`config.mk`:
```
export PLATFORM = asap7
export DESIGN_NAME = rsc_viterbi_dec
export DESIGN_NICKNAME = d
export VERILOG_FILES = /design/src/rtl/rsc_viterbi_dec.sv
export SDC_FILE = /design/constraint.sdc
export NUM_CORES = 1
export LEC_CHECK = 0
export ABC_CLOCK_PERIOD_IN_PS = 1680
export BUFFER_PORTS_ARGS = -buffer_cell BUFx2_ASAP7_75t_R
export CORE_UTILIZATION = 40
export CORNER = BC
export DETAILED_ROUTE_END_ITERATION = 6
export PLACE_DENSITY = 0.6
export SLEW_MARGIN = 20
export SYNTH_ARGS = -nofsm -noshare
export SYNTH_HDL_FRONTEND = slang
export SYNTH_SLANG_ARGS = --single-unit
```
`constraint.sdc`:
```
# times in ps, capacitances in fF
create_clock -name clk_i -period 1680 [get_ports clk_i]
set_clock_uncertainty 5 [all_clocks]
set_input_delay 84 -clock clk_i [delete_from_list [all_inputs] [get_ports clk_i]]
set_output_delay 84 -clock clk_i [all_outputs]
set_load 10 [all_outputs]
```
`src/rtl/rsc_viterbi_dec.sv`:
```
// Hard-decision register-exchange Viterbi decoder for the 4-state (7,5) RSC constituent code.
// Accepts one (sys, par) pair per valid cycle and emits the ML info bit TB_DEPTH symbols later.
module rsc_viterbi_dec #(
    parameter int unsigned TB_DEPTH = 16,
    parameter int unsigned METRIC_W = 5
) (
    input  logic                clk_i,
    input  logic                reset_i,
    input  logic                start_i,
    input  logic                in_valid_i,
    input  logic                sys_in_i,
    input  logic                par_in_i,
    output logic                out_valid_o,
    output logic                out_bit_o,
    output logic [METRIC_W-1:0] best_metric_o
);

    localparam int unsigned CntW = $clog2(TB_DEPTH + 1);
    localparam logic [METRIC_W-1:0] MaxM = '1;
    localparam logic [3:0][METRIC_W-1:0] PmInit = {MaxM, MaxM, MaxM, {METRIC_W{1'b0}}};

    function automatic logic [1:0] hamming(input logic s, input logic p,
                                           input logic xe, input logic pe);
        return {1'b0, s ^ xe} + {1'b0, p ^ pe};
    endfunction

    function automatic logic [METRIC_W-1:0] sat_add(input logic [METRIC_W-1:0] m,
                                                    input logic [1:0] b);
        logic [METRIC_W:0] s;
        s = {1'b0, m} + (METRIC_W+1)'(b);
        return (s > {1'b0, MaxM}) ? MaxM : s[METRIC_W-1:0];
    endfunction

    logic [3:0][METRIC_W-1:0] pm_q, pm_d, pm_in, raw;
    logic [3:0][TB_DEPTH-1:0] path_q, path_d, path_in, path_acs;
    logic [CntW-1:0]          cnt_q, cnt_d, cnt_in, cnt_next;
    logic [METRIC_W-1:0]      best_q, best_d, acc_in, min_m, c0, c1;
    logic [METRIC_W:0]        acc_sum;
    logic                     out_valid_q, out_valid_d, out_bit_q, out_bit_d;
    logic [1:0]               idx, best_s, bm0, bm1;
    logic                     x0, p0;

    always_comb begin
        pm_in    = pm_q;
        path_in  = path_q;
        cnt_in   = cnt_q;
        acc_in   = best_q;
        raw      = '0;
        path_acs = '0;
        idx      = '0;
        x0       = 1'b0;
        p0       = 1'b0;
        bm0      = '0;
        bm1      = '0;
        c0       = '0;
        c1       = '0;
        // A start symbol is decoded from a freshly initialised trellis.
        if (start_i) begin
            pm_in   = PmInit;
            path_in = '0;
            cnt_in  = '0;
            acc_in  = '0;
        end
        // Next state {a,s1} is reached from {s1,0} (expects x0,p0) or {s1,1} (the complement).
        for (int i = 0; i < 4; i++) begin
            idx = 2'(i);
            x0  = idx[1] ^ idx[0];
            p0  = idx[1];
            bm0 = hamming(sys_in_i, par_in_i, x0, p0);
            bm1 = hamming(sys_in_i, par_in_i, ~x0, ~p0);
            c0  = sat_add(pm_in[{idx[0], 1'b0}], bm0);
            c1  = sat_add(pm_in[{idx[0], 1'b1}], bm1);
            if (c1 < c0) begin
                raw[i]      = c1;
                path_acs[i] = {path_in[{idx[0], 1'b1}][TB_DEPTH-2:0], ~x0};
            end else begin
                raw[i]      = c0;
                path_acs[i] = {path_in[{idx[0], 1'b0}][TB_DEPTH-2:0], x0};
            end
        end
        min_m  = raw[0];
        best_s = 2'd0;
        for (int i = 1; i < 4; i++) begin
            if (raw[i] < min_m) begin
                min_m  = raw[i];
                best_s = 2'(i);
            end
        end
        // best_metric tracks the un-normalised survivor metric: sum of the removed minima.
        acc_sum  = {1'b0, acc_in} + {1'b0, min_m};
        cnt_next = (cnt_in == CntW'(TB_DEPTH)) ? cnt_in : cnt_in + CntW'(1);

        pm_d        = pm_q;
        path_d      = path_q;
        cnt_d       = cnt_q;
        best_d      = best_q;
        out_valid_d = 1'b0;
        out_bit_d   = out_bit_q;
        if (in_valid_i) begin
            for (int i = 0; i < 4; i++) begin
                pm_d[i] = (raw[i] == MaxM) ? MaxM : raw[i] - min_m;
            end
            path_d      = path_acs;
            cnt_d       = cnt_next;
            best_d      = acc_sum[METRIC_W] ? MaxM : acc_sum[METRIC_W-1:0];
            out_valid_d = (cnt_next == CntW'(TB_DEPTH));
            out_bit_d   = path_acs[best_s][TB_DEPTH-1];
        end
    end

    always_ff @(posedge clk_i or posedge reset_i) begin
        if (reset_i) begin
            pm_q        <= PmInit;
            path_q      <= '0;
            cnt_q       <= '0;
            best_q      <= '0;
            out_valid_q <= 1'b0;
            out_bit_q   <= 1'b0;
        end else begin
            pm_q        <= pm_d;
            path_q      <= path_d;
            cnt_q       <= cnt_d;
            best_q      <= best_d;
            out_valid_q <= out_valid_d;
            out_bit_q   <= out_bit_d;
        end
    end

    assign out_valid_o   = out_valid_q;
    assign out_bit_o     = out_bit_q;
    assign best_metric_o = best_q;

endmodule

```
==> results of run 1 <==
==> worst min-delay path by stage <==
stage / to / slack (ps)
detailed placement: cnt_q[4] / 34
global placement: cnt_q[4] / 33
floorplan: cnt_q[4] / 32
finish: cnt_q[4] / 34
global route: cnt_q[4] / 35
CTS: cnt_q[4] / 34
==> layer usage <==
layer  track usage, %  part of all wire, %  up-vias
M1                  -                    -     3342
M2              21.10                   42     5254
M3              16.89                   49      410
M4              1.930                  7.6       39
M5              1.514                  1.5        0
M6                  0                    0        0
M7                  0                    0        -
==> final cells by class <==
cell class | count | share of cell area, %
multi-input cells | 708 | 61.87
clock inverters | 6 | 1.135
flip-flops and latches | 92 | 27.14
repair buffers | 17 | 1.067
inverters | 56 | 1.975
tie cells | 92 | 3.132
well taps | 128 | 2.905
clock buffers | 10 | 0.7717
==> cell usage in the layout (no fill, tap or decap), types with 3 or more instances in the layout <==
master and count:
AND2x2 78, AND3x1 41, AND4x1 8, AO211x2 5, AO21x1 112, AO21x2 3, AO221x1 4, AO221x2 3
AO22x1 4, AO31x2 4, AO32x1 3, AOI211x1 4, AOI21x1 20, AOI22x1 22, BUFx2 13, BUFx3 4
BUFx4 9, CKINVDCx5p33 4, DFFASRHQNx1 92, FAx1 12, INVx1 51, INVx2 4, MAJx2 18, NAND2x1 40
NAND2x2 4, NAND3x1 3, NOR2x1 41, NOR3x1 3, OA211x2 30, OA21x2 36, OA22x2 8, OA31x2 10
OAI21x1 32, OAI22x1 61, OR2x2 21, OR3x1 24, OR4x1 24, TIEHIx1 92, XNOR2x2 15, XOR2x2 5
==> critical path: cells and delay by family <==
kind	cells	cell delay (ps)
buffers and inverters	3	129
adder cells (fa/ha/maj)	4	131
AO/OA/AOI/OAI	11	339
XOR/XNOR	3	75
AND/OR/NAND/NOR	8	203
==> per-stage QoR <==
step / hold slack (ps) / utilization, % / cells / area [um2]
2_1_floorplan: 32.23 / - / 1014 / 126.2
3_3_place_gp: 33.06 / 41.82 / 1093 / 126.0
3_5_place_dp: 33.67 / 41.82 / 1093 / 126.0
4_1_cts: 33.76 / 42.63 / 1109 / 128.5
5_1_grt: 34.63 / 42.63 / 1109 / 128.5
6_report: 33.63 / 42.63 / 1109 / 128.5
==> cells in the mapped netlist (22+ instances only) <==
master,number,area (um2)
AO21x1,112,9.798
DFFASRHQNx1,92,34.88
AND2x2,78,6.823
OAI22x1,61,8.894
INVx1,52,2.274
BUFx2,48,3.499
AND3x1,41,3.587
NAND2x1,41,3.587
NOR2x1,41,3.587
OA21x2,36,3.674
OAI21x1,32,3.732
OA211x2,30,3.499
OR3x1,24,2.100
OR4x1,24,2.449
AOI22x1,22,3.208
==> cells by family (layout without fill, tap and decap cells) <==
kind of cell | after synthesis | in the layout | synth area share (%)
adder cells (fa/ha/maj) | 30 | 30 | 3.937
AO/OA/AOI/OAI | 366 | 366 | 36.46
AND/OR/NAND/NOR | 291 | 291 | 21.83
buffers and inverters | 122 | 89 | 6.430
flip-flops | 92 | 92 | 28.54
other | 1 | 92 | 0.03579
XOR/XNOR | 21 | 21 | 2.768
==> registers in the layout (all words and copies together), names as in the netlist <==
| signal | count |
|---|---|
| out_valid_o | 1 |
| out_bit_o | 1 |
| best_metric_o | 5 |
| cnt_q | 5 |
| path_q | 60 |
| pm_q | 20 |
==> impl_metrics.env, run 1 <==
export IMPL_worstSetupEndpoint="pm_q[8]"
export IMPL_reg2reg_from="pm_q[0]"
export IMPL_post_route_min_period_ps=951.6
export IMPL_drc=0
export IMPL_setup_tns_final_ps=0
export IMPL_yosysWarnings=1
export IMPL_cp_data_required_time_ps=1713
export IMPL_dr_wl_m3_mm=1.341
export IMPL_viasPerCell=8.156
export IMPL_wl_per_cell_um=2.456
export IMPL_finalCritPeriodShare_pct=56.64
export IMPL_start_kind="input pin"
export IMPL_gr_total_overflow=0
export IMPL_holdCritPathClass="register to register"
export IMPL_setup_viol=0
export IMPL_cts_root_buf="BUFx4"
export IMPL_regArea_um2=34.88
export IMPL_cts_hold_buf=0
export IMPL_cap_viol_max_count=0
export IMPL_drt_m2_wl_mm=1.134
export IMPL_avgSynthCellArea_um2=0.1324
export IMPL_hold_viol=0
export IMPL_synth_seq_area_share_pct=28.54
export IMPL_dr_wl_m4_um=206
export IMPL_wirelength_mm=2.724
export IMPL_endpoint_kind="register"
export IMPL_critPathMaxFanout=43
export IMPL_grt_max_degree=80
export IMPL_ant_nets=0
export IMPL_layout_drive_gt1_share_pct=28.75
export IMPL_rows=64
export IMPL_dp_slack_ps=679.9
export IMPL_clock_fmax_ghz=1.051
export IMPL_regToRegSetupSlack_ps=805
export IMPL_place_hpwl_mm=1.927
export IMPL_synth_cell_types=48
export IMPL_cts_max_path_buffers=2
export IMPL_worst_slew_pin_slew_ps=194.9
export IMPL_globalRouteTotalUtil_pct=8.518
export IMPL_crit_type="input pin to register"
export IMPL_fill_cells=1478
export IMPL_outcome="completed"
export IMPL_ys_seq_elements=92
export IMPL_fin_ws_ps=728.4
export IMPL_worst_ep_arrival_time_ps=985
export IMPL_netlist_instances=923
export IMPL_slew_viol_final=0
export IMPL_hp_start="cnt_q[4]"
export IMPL_io_pins=13
export IMPL_cp_startpoint="start_i"
export IMPL_multi_input_area_um2=79.49
export IMPL_grt_pass1_vias=7804
export IMPL_rr_endpoint="pm_q[8]"
export IMPL_cts_resized=0
export IMPL_num_vias=9045
export IMPL_cts_buffers=9
export IMPL_max_stage_delay_ps=75
export IMPL_fp_dieW_um=19.48
export IMPL_synthToLayoutAreaGrowth_pct=5.130
export IMPL_crit_top_cell="NAND2x1"
export IMPL_ys_flop_type="DFFASRHQNx1"
export IMPL_num_antenna_cells=0
export IMPL_clk_pin_slew_ps=22
export IMPL_rsz0062_at_grt="false"
export IMPL_port_buffers=12
export IMPL_async_reset_ff_share_pct=100.0
export IMPL_drt_iter0_markers=211
export IMPL_rr_worst_depth=28
export IMPL_grt_pass1_wl_mm=4.203
export IMPL_numClockSinks=92
export IMPL_htree_levels=3
export IMPL_fp_coreArea_um2=301.4
export IMPL_drt_pass1_iter_count=4
export IMPL_whs_path_depth=1
export IMPL_cts_tree="done"
export IMPL_nets=994
export IMPL_dieArea_um2=379.4
export IMPL_relSlewSlack_pct=39.10
export IMPL_cp_slowest_cell="INVx2"
export IMPL_dieHeight_um=19.48
export IMPL_clk_latency_ps=52
export IMPL_synth_area_um2=122.2
export IMPL_start_util_pct=40.55
export IMPL_place_congestion=0.5673
export IMPL_postCtsSetupBuffers=0
Power of run 1 is not shown: default switching activity piles up to over one toggle a cycle in this logic, so the estimate is an artifact.
==> run 2: changes to the inputs <==
- ABC_CLOCK_PERIOD_IN_PS: 1680 -> 870
- PLACE_DENSITY: 0.6 -> 0.62
- clock period: 1680 -> 870 ps (I/O delays scaled with it)
==> run 2 against run 1 <==
Net effect:
- cell count up 0.45%
- count of clock-buffer cells in the layout down 1
- final area up 0.41%
- die area unchanged
- utilization up 0.17 points
- critical path depth down 1
- sequential share of layout area down 0.11 points
- hold slack worse by 27 ps
- routed wire length down 0.37%
- global-route usage down 0.10 points
- highest routed layer unchanged
- register-to-register slack worse by 750 ps
- largest cell class unchanged
==> impl_metrics.env, run 2 (synthesized netlist as in run 1, its figures left out) <==
export IMPL_outcome="completed"
export IMPL_final_cell_count_no_fill=1114
export IMPL_cts_buffers=9
export IMPL_dp_cells=1098
export IMPL_clk_pin_slew_ps=26
export IMPL_regArea_um2=34.88
export IMPL_worstPathBufferInverterCount=2
export IMPL_multi_input_area_um2=79.49
export IMPL_clock_fmax_ghz=1.227
export IMPL_grt_max_degree=59
export IMPL_relSlewSlack_pct=40.76
export IMPL_numClockSinks=92
export IMPL_reg_largest_list="path_q x60, pm_q x20"
export IMPL_start_kind="register"
export IMPL_io_pins=13
export IMPL_fp_dieW_um=19.48
export IMPL_worst_slew_pin_slew_ps=189.6
export IMPL_layout_drive_gt1_share_pct=29.11
export IMPL_place_hpwl_mm=1.939
export IMPL_cts_max_path_buffers=2
export IMPL_htree_levels=3
export IMPL_largest_reg_flops=60
export IMPL_fp_coreArea_um2=301.4
export IMPL_whs_ps=6.292
export IMPL_crit_top_cell="FAx1"
export IMPL_cts_root_buf="BUFx4"
export IMPL_critPathMaxFanout=17
export IMPL_holdCritPathClass="input pin to async pin"
export IMPL_postCtsSetupBuffers=0
export IMPL_viasPerCell=8.155
export IMPL_cts_tree="done"
export IMPL_grt_pass1_wl_mm=4.163
export IMPL_rows=64
export IMPL_rr_worst_depth=28
export IMPL_port_buffers=12
export IMPL_slew_viol_final=0
export IMPL_rsz0062_at_grt="false"
export IMPL_hold_viol=0
export IMPL_setup_tns_final_ps=0
export IMPL_setup_viol=0
export IMPL_wl_per_cell_um=2.436
export IMPL_drc=0
export IMPL_drt_iter0_markers=215
export IMPL_cp_startpoint="pm_q[0]"
export IMPL_rr_endpoint="pm_q[3]"
export IMPL_clk_latency_ps=53
export IMPL_worstSetupEndpoint="pm_q[3]"
export IMPL_dieArea_um2=379.4
export IMPL_num_antenna_cells=0
export IMPL_cts_hold_buf=0
export IMPL_cts_resized=0
export IMPL_drt_pass1_iter_count=4
export IMPL_globalRouteTotalUtil_pct=8.414
export IMPL_endpoint_kind="register"
export IMPL_final_common_cell="AO21x1"
export IMPL_wirelength_mm=2.714
export IMPL_cp_top_family="compound AO/OA/AOI/OAI gates"
export IMPL_synthToLayoutAreaGrowth_pct=5.559
export IMPL_nets=999
export IMPL_grt_pass1_vias=7883
export IMPL_place_congestion=0.5806
export IMPL_ant_nets=0
export IMPL_dieHeight_um=19.48
export IMPL_final_cell_mix="AO21x1, DFFASRHQNx1, TIEHIx1"
export IMPL_crit_type="register to register"
export IMPL_cp_data_required_time_ps=905
export IMPL_gr_total_overflow=0
export IMPL_regToRegSetupSlack_ps=55
export IMPL_post_route_min_period_ps=815.0
export IMPL_cp_slowest_cell="DFFASRHQNx1"
export IMPL_start_util_pct=40.55
export IMPL_num_vias=9085
export IMPL_worstSetupPathDepth=28
export IMPL_largest_register="path_q"
export IMPL_reg2reg_from="pm_q[0]"
export IMPL_fill_cells=1575
export IMPL_worst_ep_arrival_time_ps=850
export IMPL_cap_viol_max_count=0
export IMPL_utilization_pct=42.80
export IMPL_max_stage_delay_ps=56
export IMPL_finalCritPeriodShare_pct=93.68
## run 2: area by class of cell
| cell class | instances | share of cell area (%) |
|---|---|---|
| Tie cell | 92 | 3.119 |
| Inverter | 56 | 1.967 |
| Clock inverter | 7 | 1.300 |
| Sequential cell | 92 | 27.03 |
| Multi-Input combinational cell | 708 | 61.62 |
| Tap cell | 128 | 2.893 |
| Timing Repair Buffer | 22 | 1.356 |
| Clock buffer | 9 | 0.7120 |
## run 2: metal layers
layer	part of all wire, %	global-route usage [%]	wire [um]	vias to the layer above
M4	8.3	1.460	224	25
M5	0.92	0.8212	25	0
M7	0	0	0	-
M2	41	21.66	1125	5241
M6	0	0	0	0
M3	49	16.83	1338	467
M1	-	-	-	3352
## run 2: stage by stage
| stage | cell area (um2) | setup slack, ps |
|---|---|---|
| detailed placement | 126.4 | 28.59 |
| finish | 129.0 | 55.01 |
| floorplan | 126.2 | 59.08 |
| global route | 129.0 | 31.44 |
| CTS | 129.0 | 62.09 |
| global placement | 126.4 | 36.45 |
## run 2: how the worst min path moves through the flow
stage | start | end | depth (start not counted)
after floorplan | cnt_q[4] | cnt_q[4] | 1
after global placement | cnt_q[4] | cnt_q[4] | 1
after detailed placement | out_bit_o | out_bit_o | 1
after CTS | reset_i | cnt_q[4] | 2
after global routing | reset_i | cnt_q[2] | 2
final | reset_i | cnt_q[2] | 2
Power of run 2 is left out for the same reason.
==> run 3: changes to the inputs <==
- CORE_UTILIZATION: 40 -> 58
- PLACE_DENSITY: 0.62 -> 0.83
==> run 3 against run 2 <==
Net effect:
- global-route usage grew 2.7 points
- sequential share of layout area grew 0.052 points
- hold slack gained 2.5 ps
- highest routed layer unchanged
==> impl_metrics.env, run 3 (synthesized netlist as in run 1, its figures left out) <==
export IMPL_hold_viol=0
export IMPL_drc=0
export IMPL_num_vias=9083
export IMPL_grt_util_m3_pct=22.80
export IMPL_top_usage_layer="M2"
export IMPL_design_area_um2=128.8
export IMPL_finalCritPeriodShare_pct=94.14
export IMPL_outcome="completed"
export IMPL_place_hpwl_mm=1.767
export IMPL_relSlewSlack_pct=33.45
export IMPL_max_stage_delay_ps=60
export IMPL_clk_pin_slew_ps=26
export IMPL_grt_pass1_wl_mm=3.956
export IMPL_place_congestion=0.6412
export IMPL_rows=53
export IMPL_num_antenna_cells=0
export IMPL_cts_buffers=9
export IMPL_cp_data_required_time_ps=903
export IMPL_cts_root_buf="BUFx4"
export IMPL_grt_use_m4_pct=2.067
export IMPL_utilization_pct=62.17
export IMPL_clock_fmax_ghz=1.221
export IMPL_cap_viol_max_count=0
export IMPL_use_m2_pct=27.60
export IMPL_cp_slowest_cell="DFFASRHQNx1"
export IMPL_worst_ep_arrival_time_ps=853
export IMPL_dieArea_um2=272.7
export IMPL_cts_max_path_buffers=2
export IMPL_worst_slew_pin_slew_ps=213.0
export IMPL_io_pins=13
export IMPL_dp_cells=1077
export IMPL_crit_top_cell="FAx1"
export IMPL_holdCritPathClass="input pin to async pin"
export IMPL_final_cell_count_no_fill=1093
export IMPL_start_util_pct=59.01
export IMPL_drt_iter0_markers=286
export IMPL_final_common_cell="AO21x1"
export IMPL_synthToLayoutAreaGrowth_pct=5.356
export IMPL_postCtsSetupBuffers=0
export IMPL_setup_tns_final_ps=0
export IMPL_largest_reg_flops=60
export IMPL_cp_top_family="compound AO/OA/AOI/OAI gates"
export IMPL_cts_resized=0
export IMPL_globalRouteTotalUtil_pct=11.13
export IMPL_reg_largest_list="path_q x60, pm_q x20"
export IMPL_nets=1000
export IMPL_cts_hold_buf=0
export IMPL_endpoint_kind="register"
export IMPL_wirelength_mm=2.453
export IMPL_fp_dieW_um=16.52
export IMPL_crit_type="register to register"
export IMPL_grt_pass1_vias=8012
export IMPL_place_area_um2=125.9
export IMPL_dieHeight_um=16.52
export IMPL_slew_viol_final=0
export IMPL_critPathMaxFanout=16
export IMPL_wl_per_cell_um=2.244
export IMPL_layout_drive_gt1_share_pct=29.18
export IMPL_ant_nets=0
export IMPL_gr_total_overflow=0
export IMPL_port_buffers=12
export IMPL_final_cell_mix="AO21x1, DFFASRHQNx1, TIEHIx1"
export IMPL_start_kind="register"
export IMPL_htree_levels=3
export IMPL_numClockSinks=92
export IMPL_rsz0062_at_grt="false"
export IMPL_grt_max_degree=80
export IMPL_post_route_min_period_ps=819.0
export IMPL_cts_tree="done"
export IMPL_largest_register="path_q"
export IMPL_fill_cells=1104
export IMPL_drt_pass1_iter_count=4
export IMPL_fp_coreArea_um2=207.1
export IMPL_clk_latency_ps=53
export IMPL_viasPerCell=8.310
export IMPL_setup_viol=0
export IMPL_worstPathBufferInverterCount=2
run 3: cell count changes in the layout (fill, tap and decap cells not counted):
cell and delta:
BUFx6f +1, INVx5 -1, CKINVDCx6p67 +1
run 3: worst paths after layout:
| kind | from | to | slack, ps | depth (start not counted) |
|---|---|---|---|---|
| setup reg to reg | pm_q[0] | pm_q[8] | 51 | 28 |
| hold reg to reg | out_bit_o | out_bit_o | 34 | 1 |
| min in group clk_i | in_valid_i | cnt_q[1] | 10 | 3 |
| max in group asynchronous | reset_i | pm_q[5] | 716 | 3 |
| hold / removal | reset_i | path_q[62] | 9 | 2 |
| setup / recovery | pm_q[0] | pm_q[8] | 51 | 28 |
run 3: metrics by stage:
step / hold WS [ps] / setup WS [ps]
2_1_floorplan: 32.23 / 59.08
3_3_place_gp: 33.69 / 45.98
3_5_place_dp: 33.34 / 31.19
4_1_cts: 8.976 / 63.03
5_1_grt: 7.662 / 26.69
6_report: 8.788 / 50.95
run 3: per-layer routing:
| metal | vias up | wire length, um |
|---|---|---|
| M7 | - | 0 |
| M6 | 0 | 0 |
| M5 | 0 | 29 |
| M4 | 33 | 282 |
| M3 | 629 | 1249 |
| M2 | 5067 | 891 |
| M1 | 3354 | - |
run 3: worst reg2reg max path: cells and delay by family, from the launching register on:
kind / cells / stage delay, ps
fa+ha+maj: 3 / 88
flops: 1 / 60
buf+inv: 2 / 50
xor+xnor: 3 / 76
simple gates: 8 / 190
compound gates: 12 / 336
run 3: layout make-up:
class                           count  area [um2]  share of cell area (%)
Multi-Input combinational cell    708       79.49                   61.74
Sequential cell                    92       34.88                   27.09
Tie cell                           92       4.024                   3.125
Tap cell                          106       3.091                   2.401
Inverter                           56       2.537                   1.970
Clock inverter                      7       1.925                   1.495
Timing Repair Buffer               23       1.895                   1.472
Clock buffer                        9      0.9185                  0.7134
Power of run 3 is left out for the same reason.
